==> src/rtl/gpmc_sdram_bridge.sv <==
`default_nettype none
// ============================================================================
// gpmc_sdram_bridge : GPMC register window onto sdram_controller (bursts, FIFO)
// Optional macro GPMC_BRIDGE_STATS_EN adds WR_COUNT/RD_COUNT at regs 6/7.
// Revision: 1.0
// ============================================================================
module gpmc_sdram_bridge #(
   parameter int ADDR_WIDTH    = 4,
   parameter int DATA_WIDTH    = 16,
   parameter int SD_DATA_WIDTH = 8,
   parameter int SD_ADDR_WIDTH = 25,
   parameter int RD_FIFO_DEPTH = 8
) (
   input  logic                     clk,
   input  logic                     rst_n,
   input  logic                     csn,
   input  logic                     wen,
   input  logic                     oen,
   input  logic [ADDR_WIDTH-1:0]    address,
   input  logic [DATA_WIDTH-1:0]    data_out,
   output logic [DATA_WIDTH-1:0]    data_in,
   output logic [SD_ADDR_WIDTH-1:0] sd_addr,
   output logic [SD_DATA_WIDTH-1:0] sd_wr_data,
   output logic                     sd_wr_enable,
   output logic                     sd_rd_enable,
   input  logic [SD_DATA_WIDTH-1:0] sd_rd_data,
   input  logic                     sd_rd_ready,
   input  logic                     sd_busy,
   input  logic                     sd_ack,
   output logic                     sd_rst
);

   localparam int PTR_W = $clog2(RD_FIFO_DEPTH);
   localparam int LVL_W = PTR_W + 1;
   localparam logic [ADDR_WIDTH-1:0] A_CTRL = ADDR_WIDTH'(0);
   localparam logic [ADDR_WIDTH-1:0] A_LO   = ADDR_WIDTH'(1);
   localparam logic [ADDR_WIDTH-1:0] A_HI   = ADDR_WIDTH'(2);
   localparam logic [ADDR_WIDTH-1:0] A_WR   = ADDR_WIDTH'(3);
   localparam logic [ADDR_WIDTH-1:0] A_RD   = ADDR_WIDTH'(4);
   localparam logic [ADDR_WIDTH-1:0] A_LEN  = ADDR_WIDTH'(5);

   typedef enum logic [2:0] {IDLE, WR_REQ, RD_REQ, RD_WAIT, RD_STALL} state_t;
   state_t state, state_nxt;

   logic                     armed, host_wr, host_rd;
   logic                     ctrl_wr, flush, soft_rst, start_req, wr_req, addr_wr;
   logic                     idle, go_wr, go_rd, ack_cmd, push, pop, err_set;
   logic                     autoinc, err, rd_active, busy;
   logic [15:0]              burst_len, remaining, status;
   logic [SD_DATA_WIDTH-1:0] fifo_mem [RD_FIFO_DEPTH];
   logic [PTR_W-1:0]         wr_ptr, rd_ptr;
   logic [LVL_W-1:0]         level;
   logic                     fifo_full, fifo_empty;
   logic [DATA_WIDTH-1:0]    rd_mux;

   // One action per chip-select assertion; csn high re-arms.
   assign host_wr   = armed & ~csn & ~wen &  oen;
   assign host_rd   = armed & ~csn &  wen & ~oen;
   assign ctrl_wr   = host_wr & (address == A_CTRL) & (data_out[15:8] == 8'hA5);
   assign flush     = ctrl_wr & data_out[1];
   assign start_req = ctrl_wr & data_out[0];
   assign soft_rst  = sd_rst | (ctrl_wr & data_out[4]);
   assign wr_req    = host_wr & (address == A_WR);
   assign addr_wr   = host_wr & ((address == A_LO) | (address == A_HI));
   assign idle      = (state == IDLE);
   assign fifo_full  = (level == LVL_W'(RD_FIFO_DEPTH));
   assign fifo_empty = (level == '0);
   assign go_wr     = wr_req & idle & ~soft_rst;
   assign go_rd     = start_req & idle & (burst_len != 16'd0) & ~fifo_full & ~soft_rst;
   assign ack_cmd   = sd_ack & ((state == WR_REQ) | (state == RD_REQ)) & ~soft_rst;
   assign push      = (state == RD_WAIT) & sd_rd_ready & (remaining != 16'd0) & ~flush & ~soft_rst;
   assign pop       = host_rd & (address == A_RD) & ~fifo_empty;
   assign err_set   = (~idle & (wr_req | start_req | addr_wr)) |
                      (host_rd & (address == A_RD) & fifo_empty);
   assign rd_active = (state == RD_REQ) | (state == RD_WAIT) | (state == RD_STALL);
   assign busy      = sd_busy | ~idle;
   assign status    = {8'(level), err, fifo_full, autoinc, sd_rst,
                       ~fifo_empty, busy, (state == WR_REQ), rd_active};

   always_comb begin
      state_nxt    = state;
      sd_wr_enable = 1'b0;
      sd_rd_enable = 1'b0;
      case (state)
         IDLE: begin
            if (go_wr)      state_nxt = WR_REQ;
            else if (go_rd) state_nxt = RD_REQ;
         end
         WR_REQ: begin
            sd_wr_enable = 1'b1;
            if (sd_ack) state_nxt = IDLE;
         end
         RD_REQ: begin
            sd_rd_enable = 1'b1;
            if (sd_ack) state_nxt = RD_WAIT;
         end
         RD_WAIT: begin
            // remaining==0 here means a flush happened: the word is dropped.
            if (sd_rd_ready)
               state_nxt = ((remaining <= 16'd1) | flush) ? IDLE : RD_STALL;
         end
         RD_STALL: begin
            if ((remaining == 16'd0) | flush) state_nxt = IDLE;
            else if (!fifo_full)              state_nxt = RD_REQ;
         end
         default: state_nxt = IDLE;
      endcase
      if (soft_rst) state_nxt = IDLE;
   end

   always_ff @(posedge clk or negedge rst_n) begin
      if (!rst_n) begin
         state      <= IDLE;
         armed      <= 1'b1;
         sd_rst     <= 1'b0;
         autoinc    <= 1'b0;
         err        <= 1'b0;
         burst_len  <= '0;
         remaining  <= '0;
         sd_addr    <= '0;
         sd_wr_data <= '0;
         data_in    <= '0;
         wr_ptr     <= '0;
         rd_ptr     <= '0;
         level      <= '0;
      end else begin
         state <= state_nxt;
         if (csn)                     armed <= 1'b1;
         else if (host_wr | host_rd)  armed <= 1'b0;
         if (ctrl_wr) begin
            sd_rst  <= data_out[4];
            autoinc <= data_out[5];
         end
         if (host_wr & (address == A_LEN)) burst_len <= data_out[15:0];
         if (go_wr) sd_wr_data <= data_out[SD_DATA_WIDTH-1:0];
         if (addr_wr & idle) begin
            if (address == A_LO) sd_addr[15:0] <= data_out[15:0];
            else                 sd_addr[SD_ADDR_WIDTH-1:16] <= data_out[SD_ADDR_WIDTH-17:0];
         end else if (ack_cmd & autoinc) begin
            sd_addr <= sd_addr + SD_ADDR_WIDTH'(1);
         end
         if (soft_rst | flush) remaining <= '0;
         else if (go_rd)       remaining <= burst_len;
         else if (push)        remaining <= remaining - 16'd1;
         if (soft_rst | flush) begin
            wr_ptr <= '0;
            rd_ptr <= '0;
            level  <= '0;
         end else begin
            if (push) wr_ptr <= wr_ptr + PTR_W'(1);
            if (pop)  rd_ptr <= rd_ptr + PTR_W'(1);
            if (push & ~pop)      level <= level + LVL_W'(1);
            else if (~push & pop) level <= level - LVL_W'(1);
         end
         if (err_set)                             err <= 1'b1;
         else if (host_rd & (address == A_CTRL))  err <= 1'b0;
         if (host_rd) data_in <= rd_mux;
      end
   end

   always_ff @(posedge clk) begin
      if (push) fifo_mem[wr_ptr] <= sd_rd_data;
   end

`ifdef GPMC_BRIDGE_STATS_EN
   localparam logic [ADDR_WIDTH-1:0] A_WRC = ADDR_WIDTH'(6);
   localparam logic [ADDR_WIDTH-1:0] A_RDC = ADDR_WIDTH'(7);
   logic [15:0] wr_count, rd_count;

   always_ff @(posedge clk or negedge rst_n) begin
      if (!rst_n) begin
         wr_count <= '0;
         rd_count <= '0;
      end else begin
         if (host_wr & (address == A_WRC))       wr_count <= '0;
         else if (ack_cmd & (state == WR_REQ))   wr_count <= wr_count + 16'd1;
         if (host_wr & (address == A_RDC))       rd_count <= '0;
         else if (push)                          rd_count <= rd_count + 16'd1;
      end
   end
`endif

   always_comb begin
      rd_mux = '0;
      case (address)
         A_CTRL:  rd_mux = DATA_WIDTH'(status);
         A_LO:    rd_mux = DATA_WIDTH'(sd_addr[15:0]);
         A_HI:    rd_mux = DATA_WIDTH'(sd_addr[SD_ADDR_WIDTH-1:16]);
         A_WR:    rd_mux = DATA_WIDTH'(sd_wr_data);
         A_RD:    rd_mux = fifo_empty ? '0 : DATA_WIDTH'(fifo_mem[rd_ptr]);
         A_LEN:   rd_mux = DATA_WIDTH'(burst_len);
`ifdef GPMC_BRIDGE_STATS_EN
         A_WRC:   rd_mux = DATA_WIDTH'(wr_count);
         A_RDC:   rd_mux = DATA_WIDTH'(rd_count);
`endif
         default: rd_mux = '0;
      endcase
   end

endmodule
`default_nettype wire

==> config.mk <==
export PLATFORM = asap7
export DESIGN_NAME = gpmc_sdram_bridge
export DESIGN_NICKNAME = d
export VERILOG_FILES = /design/src/rtl/gpmc_sdram_bridge.sv
export SDC_FILE = /design/constraint.sdc
export NUM_CORES = 1
export LEC_CHECK = 0
export ABC_AREA = 1
export ABC_CLOCK_PERIOD_IN_PS = 840
export BUFFER_PORTS_ARGS = -buffer_cell BUFx4_ASAP7_75t_R
export CAP_MARGIN = 20
export CELL_PAD_IN_SITES_DETAIL_PLACEMENT = 1
export CELL_PAD_IN_SITES_GLOBAL_PLACEMENT = 2
export CORE_ASPECT_RATIO = 0.5
export CORE_UTILIZATION = 43
export CORNER = TC
export CTS_CLUSTER_SIZE = 30
export DETAILED_ROUTE_END_ITERATION = 8
export MAX_ROUTING_LAYER = M5
export PLACE_DENSITY = 0.85
export SLEW_MARGIN = 20
export SYNTH_ARGS = -nofsm -noshare
export SYNTH_HDL_FRONTEND = slang
export SYNTH_SLANG_ARGS = --single-unit
==> constraint.sdc <==
# times in ps, capacitances in fF
create_clock -name clk -period 840 [get_ports clk]
set_clock_uncertainty 5 [all_clocks]
set_input_delay 168 -clock clk [delete_from_list [all_inputs] [get_ports clk]]
set_output_delay 168 -clock clk [all_outputs]
set_load 3 [all_outputs]
* Word-level counts from Yosys, hierarchy flattened *
Memory sizes are Yosys's and may differ from the RTL's.
Cells that the tools add are included.

word-level totals
  output and inout port bits = 52
  RAM bits = 64
  flip-flop bits (word level) = 98
  logic and storage cells = 147
  memories = 1

memories
  name      depth  width  read ports  clocked after Yosys merged registers in  write ports  line  RTL
  fifo_mem  8      8      1           0                                        1            50    logic [SD_DATA_WIDTH-1:0] fifo_mem [RD_FIFO_DEPTH];

operators by class
  equal/unequal tests = 18
  mux-type cells = 34
  bitwise gates (word level) = 57
  reductions and logical operators = 16
  magnitude comparators = 1
  add/sub/neg operators = 6

operators by type and width
  cell                                                  count
  case mux 16 bit (6 select lines)                      1
  2-to-1 mux 16 bit                                     4
  2-to-1 mux 25 bit                                     2
  2-to-1 mux 3 bit                                      13
  AND 1 bit                                             34
  nonzero test 16 bit                                   2
  adder 25 x 1 -> 25 bit, second input constant         1
  <= comparator 16 x 1 -> 1 bit, second input constant  1
  zero test 16 bit                                      1
  subtractor 16 x 1 -> 16 bit, second input constant    1
  case mux 3 bit (5 select lines)                       1
  bitwise OR 1 bit                                      13
  2-to-1 mux 4 bit                                      3
  NOT 1 bit                                             10
  nonzero test 2 bit                                    5
  2-to-1 mux 9 bit                                      1
  inequality test 3 bit, second input constant          3
  equality test 4 x 2 -> 1 bit, second input constant   2
  equality test 4 x 3 -> 1 bit, second input constant   2
  equality test 8 bit, second input constant            1
  zero test 4 bit                                       2
  2-to-1 mux 1 bit                                      8
  2-to-1 mux 8 bit                                      1
  adder 3 x 1 -> 3 bit, second input constant           2
  15 further kinds                                      18

* Logic depth before layout (Yosys ltp) *
Gate-level depths: netlist of the first run.

  depth in word-level cells = 15
  depth in mapped cells = 14
  gate-level depth less buffers = 13

* Worst setup path before layout of the first run *
Ideal clock, no wire load.

  path type = input -> register
  start point = input port oen
  end point = register remaining[10]
  stages = 13
  path slack = 367.8 ps
  buffers on the path = 1
  arrival = 440.4 ps
  setup time = 26.8 ps
  path through = INVx2 NOR2x1 NAND2x1 NOR2x2 NAND2x2 OAI21x1 INVx3 AND2x4 NAND2x2 NAND2x2 NAND2x2 BUFx6f OAI22x1

on the way
  cells in the longest elaborated chain, start to end = 10

ends and longest elaborated chain
  item                         line  RTL
  from (decl)                  18    input logic oen,
  AND 1 bit (*)                57    assign host_wr = armed & ~csn & ~wen & oen;
  AND 1 bit (*) (2 in series)  59    assign ctrl_wr = host_wr & (address == A_CTRL) & (data_out[15:8] == 8'hA5);
  AND 1 bit                    61    assign start_req = ctrl_wr & data_out[0];
  AND 1 bit (4 in series)      69    assign go_rd = start_req & idle & (burst_len != 16'd0) & ~fifo_full & ~soft_rst;
  2-to-1 mux 16 bit            143   else if (go_rd) remaining <= burst_len;
  2-to-1 mux 16 bit            142   if (soft_rst | flush) remaining <= '0;
  to (signal assigned)         143
  to (signal assigned)         144   else if (push) remaining <= remaining - 16'd1;
  to (decl)                    49    logic [15:0] burst_len, remaining, status;

Every way passes the cells marked *; elsewhere a longest branch is shown, timed or not.
A chain may end at the register's enable or synchronous reset.

* Final worst setup path of the first run *
  start point = input port oen
  end point = register remaining[15]

Same word-level chain as after synthesis.

==> impl_metrics.ini, run 1 <==
[global_route]
gr-total-overflow = 0
grt_max_degree = 64
grt_pass1_vias = 9291
grt_first_pass_wirelength_um = 5178
grt_use_total_pct = 13.73

[cts]
numCtsBuffers = 17
cts_setup_buffers = 0
cts_tree = built
cts-root-buf = BUFx8
cts_htree_levels = 4
clock_latency_ps = 83
cts_hold_buf = 0
clk_pin_slew_ps = 14
ctsResizeCount = 0
clkSinkCount = 162
clk_path_buf_depth = 2

[floorplan]
dieArea_um2 = 395.4
rows = 46
ios = 88
die_w_um = 27.14
start_util_pct = 43.57
die_h_um = 14.57
core_um2 = 311.9

[place]
dp.cells = 1317
portBuffers = 87
gp_congestion = 0.6293
dp_hpwl_um = 2513

[synth]
synth_area_leader_cell = DFFASRHQNx1
synthTopCellsByCount = AO21x1, NOR2x1, INVx1, DFFASRHQNx1, NAND2x1
ys_top_cells_by_area = DFFASRHQNx1, AO21x1, DFFHQNx1
synth_comb_area_leader = compound AO/OA/AOI/OAI gates
synth-simple-area-share_pct = 23.17
syn_area_um2 = 135.9
synth-compound-area-share_pct = 26.52
synth.distinct_cells = 41
async_flop_share_pct = 60.49
synth_fa_ha_area_share_pct = 0.09657
yosysWarnings = 1
ys_seq_area_share_pct = 41.07
yosys.cell_count.top_type = AO21x1
ys_ff_latch = 162
yosysTopAreaCellShare_pct = 27.34
avgSynthCellArea_um2 = 0.1282
synth_cells = 1060
synthXorXnorAreaFrac_pct = 1.534
dominantRegCellSynth = DFFASRHQNx1

[route]
drc = 0
vias = 10100
first_pass_iters = 4
wl_per_cell_um = 2.529
drt_iter0_drc = 171
drtAntennaViolNets = 0
wl_um = 3417
viasPerCell = 7.472

[final_layout]
drive_gt1_share_pct = 19.03
area_delta_synth_final_pct = 15.62
fin_nets = 1258
diodes = 0
fin_cells = 1351

[job]
drv_cap = 0

[worst_setup_path]
path_common_cell = NAND2x2
cp.arrival_ps = 615
worst_path_max_delay_cell = NAND2x2
critPathLaunchType = primary input
crit_type = primary input to register
cpPeakStageDelay_ps = 78
cp.required_ps = 882
critical_path.max_fanout = 23
crit_chain = BUFx4 > INVx2 > NOR2x1 > NAND2x1 > NOR2x2 > NAND2x2 > OAI21x1 > INVx3 > AND2x4 > NAND2x2 > NAND2x2 > NAND2x2 > AO21x1 > OAI22x1
cp-end-kind = register

[timing]
rsz0062_at_grt = false
slew_viol_final = 0
setup-tns-final_ps = 0
finalCritPeriodShare_pct = 68.24
fmax_mhz = 1744
relSlewSlack_pct = 30.96
period_minus_slack_ps = 573.2
setup_viol = 0
finalHoldViolCount = 0
worst_pin_slew_ps = 220.9

[power]
swShare_pct = 28.82
internal_power_w = 0.0003718
p_leak_nw = 145.0
ir_drop_mv = 1.281
switchingPower_w = 0.0001506
clkPwrFrac_pct = 50.7
combinationalPowerShare_pct = 10.5
seq_power_share_pct = 38.8
p_per_area_nw_per_um2 = 3326

[run_status]
status = completed

[min_path]
hold_class = register to register
path summary, 6_finish.rpt:
kind | startpoint | to | slack [ps] | cells past startpoint
worst max-delay path | oen | remaining[15] | 267 | 14
min in group asynchronous | rst_n | sd_addr[14] | 95 | 1
max in group asynchronous | rst_n | data_in[9] | 576 | 2
worst min-delay path | data_in[6] | data_in[6] | 54 | 1
worst min register to register | data_in[6] | data_in[6] | 54 | 1
worst max register to register | armed | remaining[15] | 315 | 12
routing by layer:
layer,wire length [µm],share of wire (%),global-route usage [%]
M6,0,0,-
M7,0,0,-
M3,1658,49,21.11
M2,1440,42,25.42
M4,234,6.8,2.532
M5,84,2.5,2.295
layout by cell type, fill, tap and decap left out, types with 22 or more instances in the layout:
cell type,instances
BUFx4,87
OAI21x1,22
INVx1,135
AND2x2,22
AND3x1,32
DFFHQNx1,64
OA21x2,43
TIEHIx1,98
NAND2x1,77
DFFASRHQNx1,98
AO21x1,228
NOR2x1,147
final cells by class:
cell class	count	area (µm²)
multi-input cells	710	69.74
tie cells	98	4.287
repair buffers	94	9.725
inverters	139	6.153
clock inverters	13	2.391
flip-flops and latches	162	55.81
well taps	116	3.383
fillers	2091	154.8
clock buffers	19	5.628
metrics by stage:
| stage | power, W | hold slack, ps | util [%] | cell area [µm²] | setup WS (ps) |
|---|---|---|---|---|---|
| floorplan | 0.0002395 | 51.43 | - | 140.1 | 367.8 |
| global placement | 0.0002618 | 54.41 | 47.62 | 148.5 | 205.7 |
| detailed placement | 0.0002622 | 53.76 | 47.71 | 148.8 | 196.5 |
| CTS | 0.0005249 | 53.79 | 50.29 | 156.8 | 271.1 |
| global route | 0.0005361 | 55.15 | 50.38 | 157.1 | 250.5 |
| finish | 0.0005225 | 53.52 | 50.38 | 157.1 | 266.8 |
cells by family after synthesis:
family,Yosys count
buffers and inverters,187
AOI/OAI and AO/OA,361
other,1
adders and majority gates,1
and+or+nand+nor,335
xor gates and xnor gates,13
DFF,162
registers in the layout, summed over array words and instances (netlist names):
| name | flops |
|---|---|
| sd_wr_data | 8 |
| autoinc | 1 |
| sd_addr | 25 |
| remaining | 16 |
| data_in | 16 |
| sd_rst | 1 |
| level | 4 |
| state | 3 |
| fifo_mem | 64 |
| rd_ptr | 3 |
| burst_len | 16 |
| wr_ptr | 3 |
| armed | 1 |
| err | 1 |
power by group through the flow:
stage | Clock [W] | Sequential [W] | Combinational (W)
floorplan | 0 | 0.000206 | 0.0000336
global placement | 0 | 0.000208 | 0.0000542
detailed placement | 0 | 0.000208 | 0.0000545
CTS | 0.000267 | 0.000203 | 0.0000548
global route | 0.000276 | 0.000203 | 0.0000574
finish | 0.000265 | 0.000203 | 0.0000548
critical path, delay by kind of cell:
kind                   cells  cell delay [ps]
AND/OR/NAND/NOR            8              299
AO/OA/AOI/OAI              3               78
buffers and inverters      3               59
Note: power is estimated with default switching activity, not from simulation.
==> run 2, diff against run 1 <==
--- a/config.mk
+++ b/config.mk
@@ -6,18 +6,18 @@
 export NUM_CORES = 1
 export LEC_CHECK = 0
 export ABC_AREA = 1
-export ABC_CLOCK_PERIOD_IN_PS = 840
+export ABC_CLOCK_PERIOD_IN_PS = 565
 export BUFFER_PORTS_ARGS = -buffer_cell BUFx4_ASAP7_75t_R
 export CAP_MARGIN = 20
 export CELL_PAD_IN_SITES_DETAIL_PLACEMENT = 1
 export CELL_PAD_IN_SITES_GLOBAL_PLACEMENT = 2
 export CORE_ASPECT_RATIO = 0.5
-export CORE_UTILIZATION = 43
+export CORE_UTILIZATION = 40
 export CORNER = TC
 export CTS_CLUSTER_SIZE = 30
 export DETAILED_ROUTE_END_ITERATION = 8
 export MAX_ROUTING_LAYER = M5
-export PLACE_DENSITY = 0.85
+export PLACE_DENSITY = 0.8
 export SLEW_MARGIN = 20
 export SYNTH_ARGS = -nofsm -noshare
 export SYNTH_HDL_FRONTEND = slang
==> constraint.sdc (replaced) <==
# times in ps, capacitances in fF
create_clock -name clk -period 565 [get_ports clk]
set_clock_uncertainty 5 [all_clocks]
set_input_delay 113 -clock clk [delete_from_list [all_inputs] [get_ports clk]]
set_output_delay 113 -clock clk [all_outputs]
set_load 3 [all_outputs]
==> impl_metrics.ini, run 2 (synthesis results as in run 1) <==
[global_route]
grt_use_total_pct = 13.04
grt_pass1_vias = 9402
grt_max_degree = 67
gr-total-overflow = 0
grt_first_pass_wirelength_um = 5287

[worst_setup_path]
cp.arrival_ps = 513
r2r-end = fifo_mem[2][3]
critical_path.max_fanout = 16
cp.required_ps = 634
reg2reg_from = remaining[0]
cp-end-kind = register
critPathLaunchType = register
r2r_cells = 10
cp-startpoint = remaining[0]
crit_type = register to register
rrSetupSlack_ps = 121

[final_layout]
drive_gt1_share_pct = 19.48
area_delta_synth_final_pct = 16.64
top_register = fifo_mem
top_regs = fifo_mem x64, sd_addr x25
utilization_pct = 47.99
largest_reg_flops = 64
nFillCells = 2180
fin_nets = 1265
layout_commonest_cell = AO21x1
diodes = 0
most-common-layout-cells = AO21x1, NOR2x1, INVx1

[timing]
fmax_mhz = 2254
setup_viol = 0
period_minus_slack_ps = 443.6
finalHoldViolCount = 0
setup-tns-final_ps = 0
relSlewSlack_pct = 22.95
worst_pin_slew_ps = 246.6
finalCritPeriodShare_pct = 78.51
rsz0062_at_grt = false
slew_viol_final = 0

[route]
first_pass_iters = 4
wl_per_cell_um = 2.589
wl_um = 3521
drt_iter0_drc = 263
drc = 0
drtAntennaViolNets = 0
viasPerCell = 7.462
vias = 10150

[cts]
cts_setup_buffers = 0
ctsResizeCount = 0
clkSinkCount = 162
clk_path_buf_depth = 2
clk_pin_slew_ps = 14
cts_tree = built
cts-root-buf = BUFx8
cts_htree_levels = 4
numCtsBuffers = 17
clock_latency_ps = 84
cts_hold_buf = 0

[run_status]
status = completed

[power]
p_leak_nw = 147.7
ir_drop_mv = 2.406
p_per_area_nw_per_um2 = 5321
p_total_w = 0.0008434

[floorplan]
rows = 47
start_util_pct = 41.14
core_um2 = 330.3
dieArea_um2 = 421.9
die_w_um = 28.07
ios = 88
die_h_um = 15.03

[place]
gp_congestion = 0.6239
dp_hpwl_um = 2632
portBuffers = 87

[min_path]
hold_class = primary input to async pin

[job]
drv_cap = 0
-- run 2: final cells by class --
cell class / instances / area, µm² / share of cell area (%)
tap: 118 / 3.441 / 2.171
inverter: 139 / 6.153 / 3.882
multi-input combinational: 710 / 69.74 / 44.00
clock buffer: 25 / 7.523 / 4.747
tie: 98 / 4.287 / 2.704
sequential: 162 / 55.81 / 35.21
timing repair buffer: 101 / 10.10 / 6.375
clock inverter: 7 / 1.443 / 0.9107
-- run 2: power breakdown --
| part | switching (W) | total, W | internal [W] |
|---|---|---|---|
| Combinational | 0.0000474 | 0.0000825 | 0.0000350 |
| Clock | 0.000166 | 0.000460 | 0.000293 |
| Sequential | 0.00000933 | 0.000301 | 0.000292 |
| Total | 0.000223 | 0.000843 | 0.000620 |
-- run 2: layer usage --
metal	GRT usage, %	share of wire (%)	vias to the layer above	routed length [µm]
M1	-	-	3764	-
M2	23.82	42	5837	1475
M3	20.24	49	461	1725
M4	2.525	6.7	86	235
M5	2.151	2.4	0	85
M6	-	0	0	0
M7	-	0	-	0
-- run 2: how the worst max path moves through the flow --
stage | depth (start not counted) | slack, ps | end
2_1_floorplan | 13 | 148 | remaining[10]
3_3_place_gp | 13 | 67 | fifo_mem[2][3]
3_5_place_dp | 13 | 65 | fifo_mem[1][4]
4_1_cts | 10 | 125 | fifo_mem[2][3]
5_1_grt | 10 | 105 | fifo_mem[2][3]
6_report | 10 | 121 | fifo_mem[2][3]
-- run 2: critical path, cell delays in order (launching register included) --
cell	delay, ps
DFFASRHQNx1	77
NAND2x1	38
NOR2x1	37
NAND2x2	35
OAI21x1	21
AOI21x1	23
NAND2x2	16
NOR2x1	26
AND3x1	96
NOR2x1	27
AO21x1	27
-- run 2: metrics by stage --
stage | hold slack [ps] | cell area, µm² | setup slack, ps | cells
after floorplan | 51.43 | 140.1 | 147.8 | 1157
after global routing | 41.06 | 158.5 | 105.3 | 1360
after CTS | 51.77 | 158.5 | 125.1 | 1360
final | 35.16 | 158.5 | 121.4 | 1360
after global placement | 54.39 | 149.5 | 66.69 | 1328
after detailed placement | 54.46 | 149.5 | 65.26 | 1328
